### config.mk
export PLATFORM = asap7
export DESIGN_NAME = song_sequencer
export DESIGN_NICKNAME = d
export VERILOG_FILES = /design/src/rtl/song_seq_pkg.sv /design/src/rtl/song_sequencer_beat_counter.sv /design/src/rtl/song_sequencer.sv
export SDC_FILE = /design/constraint.sdc
export NUM_CORES = 1
export LEC_CHECK = 0
export BUFFER_PORTS_ARGS = -buffer_cell BUFx2_ASAP7_75t_R
export CAP_MARGIN = 20
export CORE_MARGIN = 1.5
export CORE_UTILIZATION = 49
export CORNER = BC
export CTS_CLUSTER_SIZE = 28
export DETAILED_ROUTE_END_ITERATION = 12
export GPL_TIMING_DRIVEN = 0
export PLACE_DENSITY = 0.87
export SETUP_SLACK_MARGIN = 5.0
export SYNTH_ARGS = -nofsm -noshare
export SYNTH_HDL_FRONTEND = slang
export SYNTH_HIERARCHICAL = 1
export SYNTH_MINIMUM_KEEP_SIZE = 0
export SYNTH_SLANG_ARGS = --single-unit
export TNS_END_PERCENT = 10
### constraint.sdc
# times in ps, capacitances in fF
create_clock -name clk -period 210 [get_ports clk]
set_input_delay 31.5 -clock clk [delete_from_list [all_inputs] [get_ports clk]]
set_output_delay 31.5 -clock clk [all_outputs]
set_load 1 [all_outputs]
### src/rtl/song_seq_pkg.sv
// Shared definitions for the song sequencer: packed entry layout, FSM states
// and the rest-note value.
package song_seq_pkg;

    localparam int ENTRY_W  = 16;
    localparam int ADV_BIT  = 15;
    localparam int NOTE_W   = 6;
    localparam int NOTE_LSB = 9;
    localparam int DUR_W    = 6;
    localparam int DUR_LSB  = 3;
    localparam int META_W   = 3;
    localparam int META_LSB = 0;

    localparam logic [NOTE_W-1:0] REST_NOTE = '0;

    typedef enum logic [2:0] {
        ST_IDLE,
        ST_FETCH,
        ST_WAIT_DATA,
        ST_DECODE,
        ST_WAIT_BEAT,
        ST_DONE
    } seq_state_t;

endpackage

### src/rtl/song_sequencer_beat_counter.sv
// Loadable down-counter of beat ticks used to time advance entries.
// A load takes priority; hold freezes the count while the song is paused.
module beat_counter
    import song_seq_pkg::*;
(
    input  logic             clk,
    input  logic             reset_n,
    input  logic             load,
    input  logic [DUR_W-1:0] load_val,
    input  logic             beat,
    input  logic             hold,
    output logic [DUR_W-1:0] count,
    output logic             zero
);

    logic [DUR_W-1:0] count_reg;

    always_ff @(posedge clk) begin
        if (!reset_n) begin
            count_reg <= '0;
        end else if (load) begin
            count_reg <= load_val;
        end else if (beat && !hold && (count_reg != '0)) begin
            count_reg <= count_reg - 1'b1;
        end
    end

    assign count = count_reg;
    assign zero  = (count_reg == '0);

endmodule

### src/rtl/song_sequencer.sv
// Multi-song note sequencer: fetches packed entries from a 1-cycle-latency
// song memory, dispatches note events round-robin to voices, waits on beats.
module song_sequencer
    import song_seq_pkg::*;
#(
    parameter int NUM_VOICES = 3,
    parameter int SONG_BITS  = 2,
    parameter int ADDR_BITS  = 7,
    parameter bit LOOP       = 1'b0
) (
    input  logic                           clk,
    input  logic                           reset_n,
    input  logic                           play,
    input  logic [SONG_BITS-1:0]           song_sel,
    input  logic                           beat,
    output logic [SONG_BITS+ADDR_BITS-1:0] rom_addr,
    input  logic [ENTRY_W-1:0]             rom_dout,
    output logic [NUM_VOICES-1:0]          voice_load,
    output logic [NOTE_W-1:0]              voice_note,
    output logic [DUR_W-1:0]               voice_dur,
    output logic [META_W-1:0]              voice_meta,
    output logic                           playing,
    output logic                           song_done
);

    localparam int VP_W = (NUM_VOICES > 1) ? $clog2(NUM_VOICES) : 1;

    seq_state_t state_reg, state_next;

    logic [SONG_BITS-1:0]  song_reg;
    logic [ADDR_BITS-1:0]  index_reg;
    logic [VP_W-1:0]       vptr_reg, vptr_next;
    logic [NUM_VOICES-1:0] voice_load_reg, voice_load_next;
    logic [NOTE_W-1:0]     voice_note_reg;
    logic [DUR_W-1:0]      voice_dur_reg;
    logic [META_W-1:0]     voice_meta_reg;
    logic                  playing_reg;
    logic                  song_done_reg;

    logic                  entry_adv;
    logic [NOTE_W-1:0]     entry_note;
    logic [DUR_W-1:0]      entry_dur;
    logic [META_W-1:0]     entry_meta;

    logic                  step;
    logic                  index_last;
    logic                  load_note;
    logic                  cnt_load;
    logic                  cnt_beat;
    logic [DUR_W-1:0]      cnt_count;
    logic                  cnt_zero;

    assign entry_adv  = rom_dout[ADV_BIT];
    assign entry_note = rom_dout[NOTE_LSB +: NOTE_W];
    assign entry_dur  = rom_dout[DUR_LSB +: DUR_W];
    assign entry_meta = rom_dout[META_LSB +: META_W];
    assign index_last = (index_reg == {ADDR_BITS{1'b1}});

    always_ff @(posedge clk) begin
        if (!reset_n) begin
            state_reg <= ST_IDLE;
        end else begin
            state_reg <= state_next;
        end
    end

    // Pausing in WAIT_DATA/DECODE parks the FSM in FETCH so that the read is
    // re-issued on resume; the entry in flight before the pause is dropped.
    always_comb begin
        state_next = state_reg;
        step       = 1'b0;
        case (state_reg)
            ST_IDLE:      if (play) state_next = ST_FETCH;
            ST_FETCH:     if (play) state_next = ST_WAIT_DATA;
            ST_WAIT_DATA: state_next = play ? ST_DECODE : ST_FETCH;
            ST_DECODE: begin
                if (!play) begin
                    state_next = ST_FETCH;
                end else if (!entry_adv || (entry_dur == '0)) begin
                    step = 1'b1;
                end else begin
                    state_next = ST_WAIT_BEAT;
                end
            end
            ST_WAIT_BEAT: begin
                if (play && (cnt_zero || (beat && (cnt_count == DUR_W'(1))))) begin
                    step = 1'b1;
                end
            end
            ST_DONE:      if (!play) state_next = ST_IDLE;
            default:      state_next = ST_IDLE;
        endcase
        if (step) begin
            state_next = (index_last && !LOOP) ? ST_DONE : ST_FETCH;
        end
    end

    always_comb begin
        load_note = (state_reg == ST_DECODE) && play && !entry_adv;
        cnt_load  = (state_reg == ST_DECODE) && play && entry_adv && (entry_dur != '0);
        cnt_beat  = (state_reg == ST_WAIT_BEAT) && beat;
    end

    for (genvar gi = 0; gi < NUM_VOICES; gi++) begin : g_load
        assign voice_load_next[gi] = load_note && (vptr_reg == VP_W'(gi));
    end

    assign vptr_next = (vptr_reg == VP_W'(NUM_VOICES - 1)) ? '0 : vptr_reg + 1'b1;

    always_ff @(posedge clk) begin
        if (!reset_n) begin
            song_reg       <= '0;
            index_reg      <= '0;
            vptr_reg       <= '0;
            voice_load_reg <= '0;
            voice_note_reg <= REST_NOTE;
            voice_dur_reg  <= '0;
            voice_meta_reg <= '0;
            playing_reg    <= 1'b0;
            song_done_reg  <= 1'b0;
        end else begin
            voice_load_reg <= voice_load_next;
            song_done_reg  <= step && index_last;
            playing_reg    <= (state_next != ST_IDLE) && (state_next != ST_DONE);
            if ((state_reg == ST_IDLE) && play) begin
                song_reg  <= song_sel;
                index_reg <= '0;
            end else if (step && (LOOP || !index_last)) begin
                index_reg <= index_reg + 1'b1;
            end
            if (load_note) begin
                voice_note_reg <= entry_note;
                voice_dur_reg  <= entry_dur;
                voice_meta_reg <= entry_meta;
                vptr_reg       <= vptr_next;
            end
        end
    end

    beat_counter u_beat_counter (
        .clk      (clk),
        .reset_n  (reset_n),
        .load     (cnt_load),
        .load_val (entry_dur),
        .beat     (cnt_beat),
        .hold     (!play),
        .count    (cnt_count),
        .zero     (cnt_zero)
    );

    assign rom_addr   = {song_reg, index_reg};
    assign voice_load = voice_load_reg;
    assign voice_note = voice_note_reg;
    assign voice_dur  = voice_dur_reg;
    assign voice_meta = voice_meta_reg;
    assign playing    = playing_reg;
    assign song_done  = song_done_reg;

endmodule
==> flow_summary.json, run 1 <==
{
  "outcome": "complete, no violations",
  "wl_per_cell_um": 1.60,
  "critPathMaxFanout": 5,
  "finalCritPeriodShare": 0.968,
  "synth-adder-area-share": 0,
  "r2r_slack_ps": 7,
  "std_cell_rows": 28,
  "rsz0062_at_grt": "yes",
  "grt_first_pass_wirelength_um": 900,
  "path_class": "reg -> reg",
  "yosysTopAreaCellShare": 0.394,
  "worstPathArrival_ps": 235,
  "cts_tree": "built",
  "root_buffer": "BUFx2",
  "clkTransAtPathRegs_ps": 25,
  "synth_nets": 255,
  "r2r_cells": 7,
  "multi_input_area_sq_um": 14.9,
  "io_pins": 51,
  "start_util": 0.508,
  "die_area_sq_um": 116,
  "vdd_drop_max_mv": 3.71,
  "cp-start-kind": "flip-flop",
  "ant_nets": 0,
  "hold_buffers": 0,
  "netlist_area_sq_um": 29.6,
  "cts_sinks": 40,
  "layout_min_cycle_time_ps": 203,
  "cts_buffer_depth": 2,
  "post-place-cells": 339,
  "whs_path_depth": 2,
  "ys_ff_latch": 40,
  "powerDensity_nw_per_um2": 14200,
  "drtIter0Drc": 35,
  "hold_path.class": "in -> reg",
  "hold_end": "song_reg[0]",
  "relSlewSlack": 0.755,
  "clkLatencyLatePin_ps": 38,
  "largest_reg_flops": 7,
  "endpoint_kind": "flip-flop",
  "synth_area_leader_cell": "DFFHQNx1",
  "htreeDepth": 2,
  "synth_comb_area_leader": "simple AND/OR/NAND/NOR gates",
  "viasPerCell": 6.17,
  "synthCells": 233,
  "nFillCells": 299,
  "synthArstFlopShare": 0,
  "fp.dieW_um": 10.8,
  "worstPathRequired_ps": 241,
  "place.gp.congestion": 0.514,
  "stdcell_count": 351,
  "overflow": 0,
  "vias": 2167,
  "holdCritStartpoint": "song_sel[0]",
  "first_global_vias": 2021,
  "syn_avg_cell_area_sq_um": 0.127,
  "drive_gt1_frac": 0.478,
  "drc": 0,
  "synth_xor_area_frac": 0.0275,
  "nets": 317,
  "ys.warnings.count": 33,
  "num_antenna_cells": 0,
  "maxCapViolations": 0,
  "fmax_ghz": 4.92,
  "synth-simple-area-share": 0.266,
  "dpl_cell_area_sq_um": 34.9,
  "fp.coreArea_sq_um": 58.4,
  "wirelength_um": 563,
  "leakage_uw": 0.0245,
  "cts_made_buffers": 5,
  "slew_viol_final": 0,
  "fin_worst_skew_ps": 2.96,
  "regArea_sq_um": 11.7,
  "synthTopCellsByArea": "DFFHQNx1 39%, OA211x2 7.9%, INVx1 6.8%, OR3x1 4.1%, AND2x2 3.8%",
  "drtPass1Iterations": 2,
  "synth_ff_type": "DFFHQNx1",
  "hold_viol": 0,
  "yosysSeqAreaShare": 0.394,
  "ys_types": 37,
  "portBuffers": 50,
  "synth_compound_area_frac": 0.209,
  "setup_viol": 0,
  "synthTopCellsByCount": "46 x INVx1, 40 x DFFHQNx1, 20 x OA211x2",
  "r2r_start": "u_beat_counter/count[2]",
  "worst_slew_pin_slew_ps": 78.5,
  "syn_to_final_growth_pct": 21.6,
  "grt.total_usage": 0.0606,
  "grt_max_degree": 12,
  "synth_most_common_cell": "INVx1",
  "r2r-end": "index_reg[2]",
  "die_y_um": 10.8,
  "fin_area_sq_um": 36.0,
  "post-dp-hpwl_um": 446
}
cell families after synthesis:
family,Yosys count
AO/OA/AOI/OAI,50
XOR/XNOR,5
buffers and inverters,58
flip-flops,40
AND/OR/NAND/NOR,80
worst max-delay path by stage:
| stage | startpoint | slack [ps] | to | depth (start not counted) |
|---|---|---|---|---|
| 3_3_place_gp | u_beat_counter/count[2] | -2 | index_reg[2] | 7 |
| 4_1_cts | u_beat_counter/count[2] | 5 | index_reg[5] | 7 |
| 3_5_place_dp | u_beat_counter/count[2] | -4 | index_reg[2] | 7 |
| 2_1_floorplan | u_beat_counter/count[2] | 6 | index_reg[2] | 7 |
| 5_1_grt | u_beat_counter/count[2] | 3 | index_reg[2] | 7 |
| 6_report | u_beat_counter/count[2] | 7 | index_reg[2] | 7 |
layout make-up:
type	instances	share of cell area
timing repair buffer	55	0.113
multi-input combinational	135	0.413
clock buffer	7	0.0186
inverter	47	0.0574
buffer	11	0.0283
tap	56	0.0453
sequential	40	0.324
through the flow:
step | hold WS, ps | utilization | setup slack, ps | power [uW] | TNS (ps)
after global placement | 37.5 | 0.598 | -1.89 | 366 | -1.89
after floorplan | 32.5 | - | 5.74 | 347 | 0
after global routing | 9.21 | 0.617 | 2.58 | 525 | 0
final | 12.1 | 0.617 | 6.64 | 514 | 0
after CTS | 11.0 | 0.611 | 5.24 | 516 | 0
after detailed placement | 38.7 | 0.598 | -4.06 | 367 | -5.41
critical path, stage by stage, from the launching register on:
cell and delay (ps):
DFFHQNx2 51, INVx1 8, OR4x1 26, OR4x1 27, AO211x2 23, AOI211x1 19
XNOR2x2 27, AND2x4 13
report_power, final:
group	leakage, uW	internal (uW)	switching (uW)
Sequential	0.00662	292	2.93
Clock	0.000489	70.4	88.2
Combinational	0.0174	30.5	29.3
metal layers:
metal | up-vias | wire length (um) | track usage
M7 | - | 0 | 0
M6 | 0 | 0 | 0
M5 | 0 | 32 | 0.0268
M4 | 34 | 47 | 0.0266
M3 | 124 | 261 | 0.111
M2 | 1104 | 221 | 0.133
M1 | 905 | - | -
what timing repair did:
item,4_1_cts,5_1_grt
pin swaps,3,4
endpoints found under the setup margin,4,4
resized for setup,0,1
setup buffers,1,4
layout by cell type (no fill, tap or decap), drive strengths merged, types with 2 or more instances in the layout:
cell	synthesis	final
AND2	15	15
BUF	11	73
AO21	6	6
AND5	2	2
AOI211	6	6
INV	47	47
XNOR2	4	4
NOR2	8	8
OR4	8	8
OA21	11	11
OR3	18	18
AND4	5	5
OR2	3	3
NAND2	11	11
OA211	20	20
DFFHQN	40	40
AND3	9	9
Power figures use the tool's default switching activity.
==> inputs of run 2 (changes only) <==
Settings changed: PLACE_DENSITY 0.87 to default, PLACE_DENSITY_LB_ADDON from default to 0.2.
==> flow_summary.json, run 2 (same netlist as run 1, synthesis figures left out) <==
{
  "finalCritPeriodShare": 0.964,
  "vias": 2171,
  "nets": 319,
  "largest_reg_flops": 7,
  "finalPower_uw": 511,
  "grt_max_degree": 15,
  "combinationalPowerShare": 0.118,
  "post-place-cells": 339,
  "cts_sinks": 40,
  "stdcell_count": 354,
  "rsz0062_at_grt": "yes",
  "setup_viol": 0,
  "slew_viol_final": 0,
  "worst_slew_pin_slew_ps": 77.8,
  "hold_viol": 0,
  "final_util": 0.621,
  "clkTransAtPathRegs_ps": 35,
  "grt_first_pass_wirelength_um": 906,
  "portBuffers": 50,
  "root_buffer": "BUFx2",
  "die_y_um": 10.8,
  "drc": 0,
  "endpoint_kind": "flip-flop",
  "path_class": "reg -> reg",
  "pwr-share-seq": 0.578,
  "hold_buffers": 0,
  "cts_made_buffers": 5,
  "critPathMaxFanout": 5,
  "die_area_sq_um": 116,
  "syn_to_final_growth_pct": 22.3,
  "worstPathArrival_ps": 232,
  "wl_per_cell_um": 1.61,
  "maxCapViolations": 0,
  "p_sw_frac": 0.281,
  "drtPass1Iterations": 3,
  "io_pins": 51,
  "layout_commonest_cell": "BUFx2",
  "power.switching_uw": 144,
  "fin_worst_skew_ps": 5.68,
  "clkPwrFrac": 0.304,
  "fp.coreArea_sq_um": 58.4,
  "cp-start-kind": "flip-flop",
  "vdd_drop_max_mv": 3.56,
  "drive_gt1_frac": 0.487,
  "outcome": "complete, no violations",
  "fp.dieW_um": 10.8,
  "std_cell_rows": 28,
  "powerDensity_nw_per_um2": 14100,
  "fin_area_sq_um": 36.3,
  "final_cell_mix": "63 x BUFx2, 46 x INVx1, 38 x DFFHQNx1, 20 x OA211x2, 14 x OR3x1",
  "p_int_uw": 368,
  "cts_tree": "built",
  "ant_nets": 0,
  "holdWs_ps": 7.12,
  "place.gp.congestion": 0.526,
  "clkLatencyLatePin_ps": 43,
  "dpl_cell_area_sq_um": 34.9,
  "overflow": 0,
  "first_global_vias": 2027,
  "grt.total_usage": 0.0617,
  "relSlewSlack": 0.757,
  "drtIter0Drc": 32,
  "viasPerCell": 6.13,
  "wirelength_um": 569,
  "num_antenna_cells": 0,
  "leakage_uw": 0.0250,
  "post-dp-hpwl_um": 438,
  "cts_buffer_depth": 2,
  "worstPathRequired_ps": 240,
  "hold_path.class": "in -> reg",
  "htreeDepth": 2,
  "fmax_ghz": 4.94,
  "start_util": 0.508,
  "layout_min_cycle_time_ps": 202
}
-- run 2: changes by cell type in the layout (fill, tap and decap cells not counted) --
cell and change:
DFFHQNx2 +1, DFFHQNx1 -1, INVx3 +1, BUFx6f +1
INVx5 +2, BUFx2 -1, BUFx12 -1, BUFx3 +1
-- run 2: worst paths after layout --
path                      startpoint             to  slack [ps]  cells after the start
min reg2reg              vptr_reg[1]  voice_load[0]          34                      1
max          u_beat_counter/count[2]   index_reg[5]           8                      7
max reg2reg  u_beat_counter/count[2]   index_reg[5]           8                      7
min                      song_sel[0]    song_reg[0]           7                      2
-- run 2: cell type report --
| type | count | area, sq um |
|---|---|---|
| clock buffer | 5 | 0.365 |
| buffer | 11 | 1.02 |
| clock inverter | 3 | 0.277 |
| timing repair buffer | 57 | 4.32 |
| fill | 334 | 22.1 |
| tap | 56 | 1.63 |
| sequential | 40 | 11.7 |
| multi-input combinational | 135 | 14.9 |
| inverter | 47 | 2.07 |
-- run 2: what timing repair did --
action | in CTS | in global routing
pin swaps | 5 | 3
gates resized for setup | 0 | 2
endpoints found under the setup margin | 4 | 4
setup buffers | 2 | 5
gates cloned | 0 | 0
-- run 2: stage by stage --
step	setup slack, ps	TNS (ps)
after floorplan	5.74	0
after detailed placement	-3.11	-3.71
after CTS	5.27	0
final	7.53	0
after global placement	-1.58	-1.58
after global routing	2.95	0
-- run 2: metal layers --
layer / track usage / routed length [um] / part of all wire / up-vias
M2: 0.132 / 225 / 0.40 / 1126
M3: 0.115 / 264 / 0.46 / 105
M4: 0.0344 / 59 / 0.10 / 31
M7: 0 / 0 / 0 / -
M5: 0.0213 / 21 / 0.037 / 0
M1: - / - / - / 909
M6: 0 / 0 / 0 / 0
-- run 2: power groups by stage --
stage	sequential [uW]	clock, uW	combinational, uW
floorplan	307	0	40.7
global placement	307	0	59.4
detailed placement	307	0	59.9
CTS	295	156	60.2
global route	296	165	63.5
finish	296	155	60.5
-- run 2: worst max-delay path, stage by stage (launching register included) --
cell      delay, ps
DFFHQNx1         49
INVx1             8
OR4x1            27
OR4x1            28
AO211x2          23
AND2x4           17
OR4x1            27
AOI221x1         12
==> inputs of run 3 (changes only) <==
Settings changed: CORE_UTILIZATION 49 to 55.
Clock period 210 ps to 190 ps, I/O delays scaled along.
==> flow_summary.json, run 3 (same netlist as run 1, synthesis figures left out) <==
{
  "combinationalPowerShare": 0.119,
  "cp-start-kind": "flip-flop",
  "maxCapViolations": 0,
  "violations": "setup timing",
  "multi_input_area_sq_um": 15.1,
  "setup_ws_ps": -6.50,
  "critPathMaxFanout": 4,
  "worst_slew_pin_slew_ps": 75.0,
  "leakage_uw": 0.0255,
  "root_buffer": "BUFx2",
  "crit_top_cell": "OR4x1",
  "path_buf_inv": 1,
  "slew_viol_final": 0,
  "layout_commonest_cell": "BUFx2",
  "cts_sinks": 40,
  "path_class": "reg -> reg",
  "grt.total_usage": 0.0635,
  "io_pins": 51,
  "wl_m2_um": 219,
  "vias": 2217,
  "slowest_stage": "DFFHQNx1",
  "power.switching_uw": 152,
  "fin_worst_skew_ps": 3.42,
  "final_cell_mix": "61 x BUFx2, 43 x INVx1, 37 x DFFHQNx1, 20 x OA211x2, 14 x OR3x1",
  "ant_nets": 0,
  "grt_busiest_layer": "M2",
  "holdCritStartpoint": "song_sel[1]",
  "std_cell_rows": 26,
  "wl_per_cell_um": 1.57,
  "hold_path.class": "in -> reg",
  "drive_gt1_frac": 0.508,
  "final_util": 0.713,
  "start_util": 0.579,
  "cts_made_buffers": 5,
  "gr-usage-m4": 0.0264,
  "num_antenna_cells": 0,
  "hold_viol": 0,
  "drc": 0,
  "grt_max_degree": 14,
  "dp_slack_ps": -17.6,
  "r2r_slack_ps": -6,
  "finalCritPeriodShare": 1.03,
  "fmax_ghz": 5.09,
  "overflow": 0,
  "portBuffers": 50,
  "endpoint_kind": "flip-flop",
  "wirelength_um": 552,
  "htreeDepth": 2,
  "relSlewSlack": 0.766,
  "cp_slowest_stage_delay_ps": 48,
  "p_int_uw": 414,
  "worstPathArrival_ps": 230,
  "powerDensity_nw_per_um2": 15500,
  "r2r-end": "index_reg[2]",
  "hold_end": "song_reg[1]",
  "drtIter0Drc": 52,
  "clkTransAtPathRegs_ps": 30,
  "cp_cell_sequence": "INVx1 > OR4x1 > OR4x1 > AO211x2 > AOI211x1 > XNOR2x2 > AND2x4",
  "post-dp-hpwl_um": 427,
  "grt_first_pass_wirelength_um": 906,
  "dr_wl_m3_um": 255,
  "cpLargestDelayFamily": "simple AND/OR/NAND/NOR gates",
  "viasPerCell": 6.32,
  "die_area_sq_um": 107,
  "vdd_drop_max_mv": 3.95,
  "rsz0062_at_grt": "yes",
  "p_sw_frac": 0.268,
  "drtPass1Iterations": 3,
  "grtUsagem2": 0.137,
  "wl_m4_um": 47,
  "place.gp.congestion": 0.525,
  "whs_path_depth": 2,
  "cts_tree": "built",
  "grt_util_m3": 0.118,
  "nets": 320,
  "regArea_sq_um": 11.7,
  "pwr-share-seq": 0.577,
  "outcome": "finished, violations left",
  "fp.coreArea_sq_um": 51.2,
  "r2r_cells": 7,
  "first_global_vias": 2060,
  "syn_to_final_growth_pct": 23.2,
  "layout_min_cycle_time_ps": 196,
  "setup_viol": 4,
  "nFillCells": 262,
  "fp.dieW_um": 10.3,
  "r2r_start": "u_beat_counter/count[3]",
  "die_y_um": 10.3,
  "largest_reg_flops": 7,
  "cts_buffer_depth": 2,
  "worstPathRequired_ps": 223,
  "clkLatencyLatePin_ps": 40,
  "clkPwrFrac": 0.304
}
==> run 3: final cells by class <==
type                    count  share of cell area
repair buffers             58               0.119
clock buffers               6              0.0132
clock inverters             2             0.00479
plain buffers              11              0.0288
flip-flops and latches     40               0.321
multi-input cells         135               0.414
inverters                  47              0.0579
well taps                  52              0.0415
==> run 3: power by group through the flow <==
stage                     sequential (uW)  clock, uW  combinational (uW)
after floorplan                       339          0                45.3
after global placement                339          0                65.8
after CTS                             326        170                67.2
after global routing                  327        179                70.3
after detailed placement              339          0                66.3
final                                 326        172                67.4
==> run 3: worst max-delay path by stage <==
| stage | endpoint | start | slack (ps) | cells after the start |
|---|---|---|---|---|
| 2_1_floorplan | index_reg[2] | u_beat_counter/count[1] | -10 | 7 |
| 3_3_place_gp | index_reg[2] | u_beat_counter/count[3] | -18 | 7 |
| 3_5_place_dp | index_reg[2] | u_beat_counter/count[3] | -18 | 7 |
| 4_1_cts | index_reg[2] | u_beat_counter/count[4] | -8 | 7 |
| 5_1_grt | index_reg[5] | u_beat_counter/count[3] | -14 | 7 |
| 6_report | index_reg[2] | u_beat_counter/count[3] | -6 | 7 |
==> run 3: per-layer routing <==
layer	up-vias	part of all wire
M1	912	-
M2	1162	0.40
M3	106	0.46
M4	37	0.085
M5	0	0.054
M6	0	0
M7	-	0
==> run 3: through the flow <==
step,instances,instance area (sq um),setup TNS [ps],power (uW),hold slack [ps]
floorplan,233,29.7,-24.6,384,29.5
global placement,335,34.9,-96.3,405,37.3
detailed placement,335,34.9,-98.5,405,37.5
CTS,351,36.3,-23.9,564,5.71
global route,351,36.5,-59.9,576,4.33
finish,351,36.5,-16.8,565,5.74
==> run 3: timing repair <==
action	in CTS	in global routing
resized for setup	3	6
pin swaps	12	6
hold buffers	0	0
endpoints found under the setup margin	10	21
endpoints found under the hold margin	0	0
setup buffers	8	0
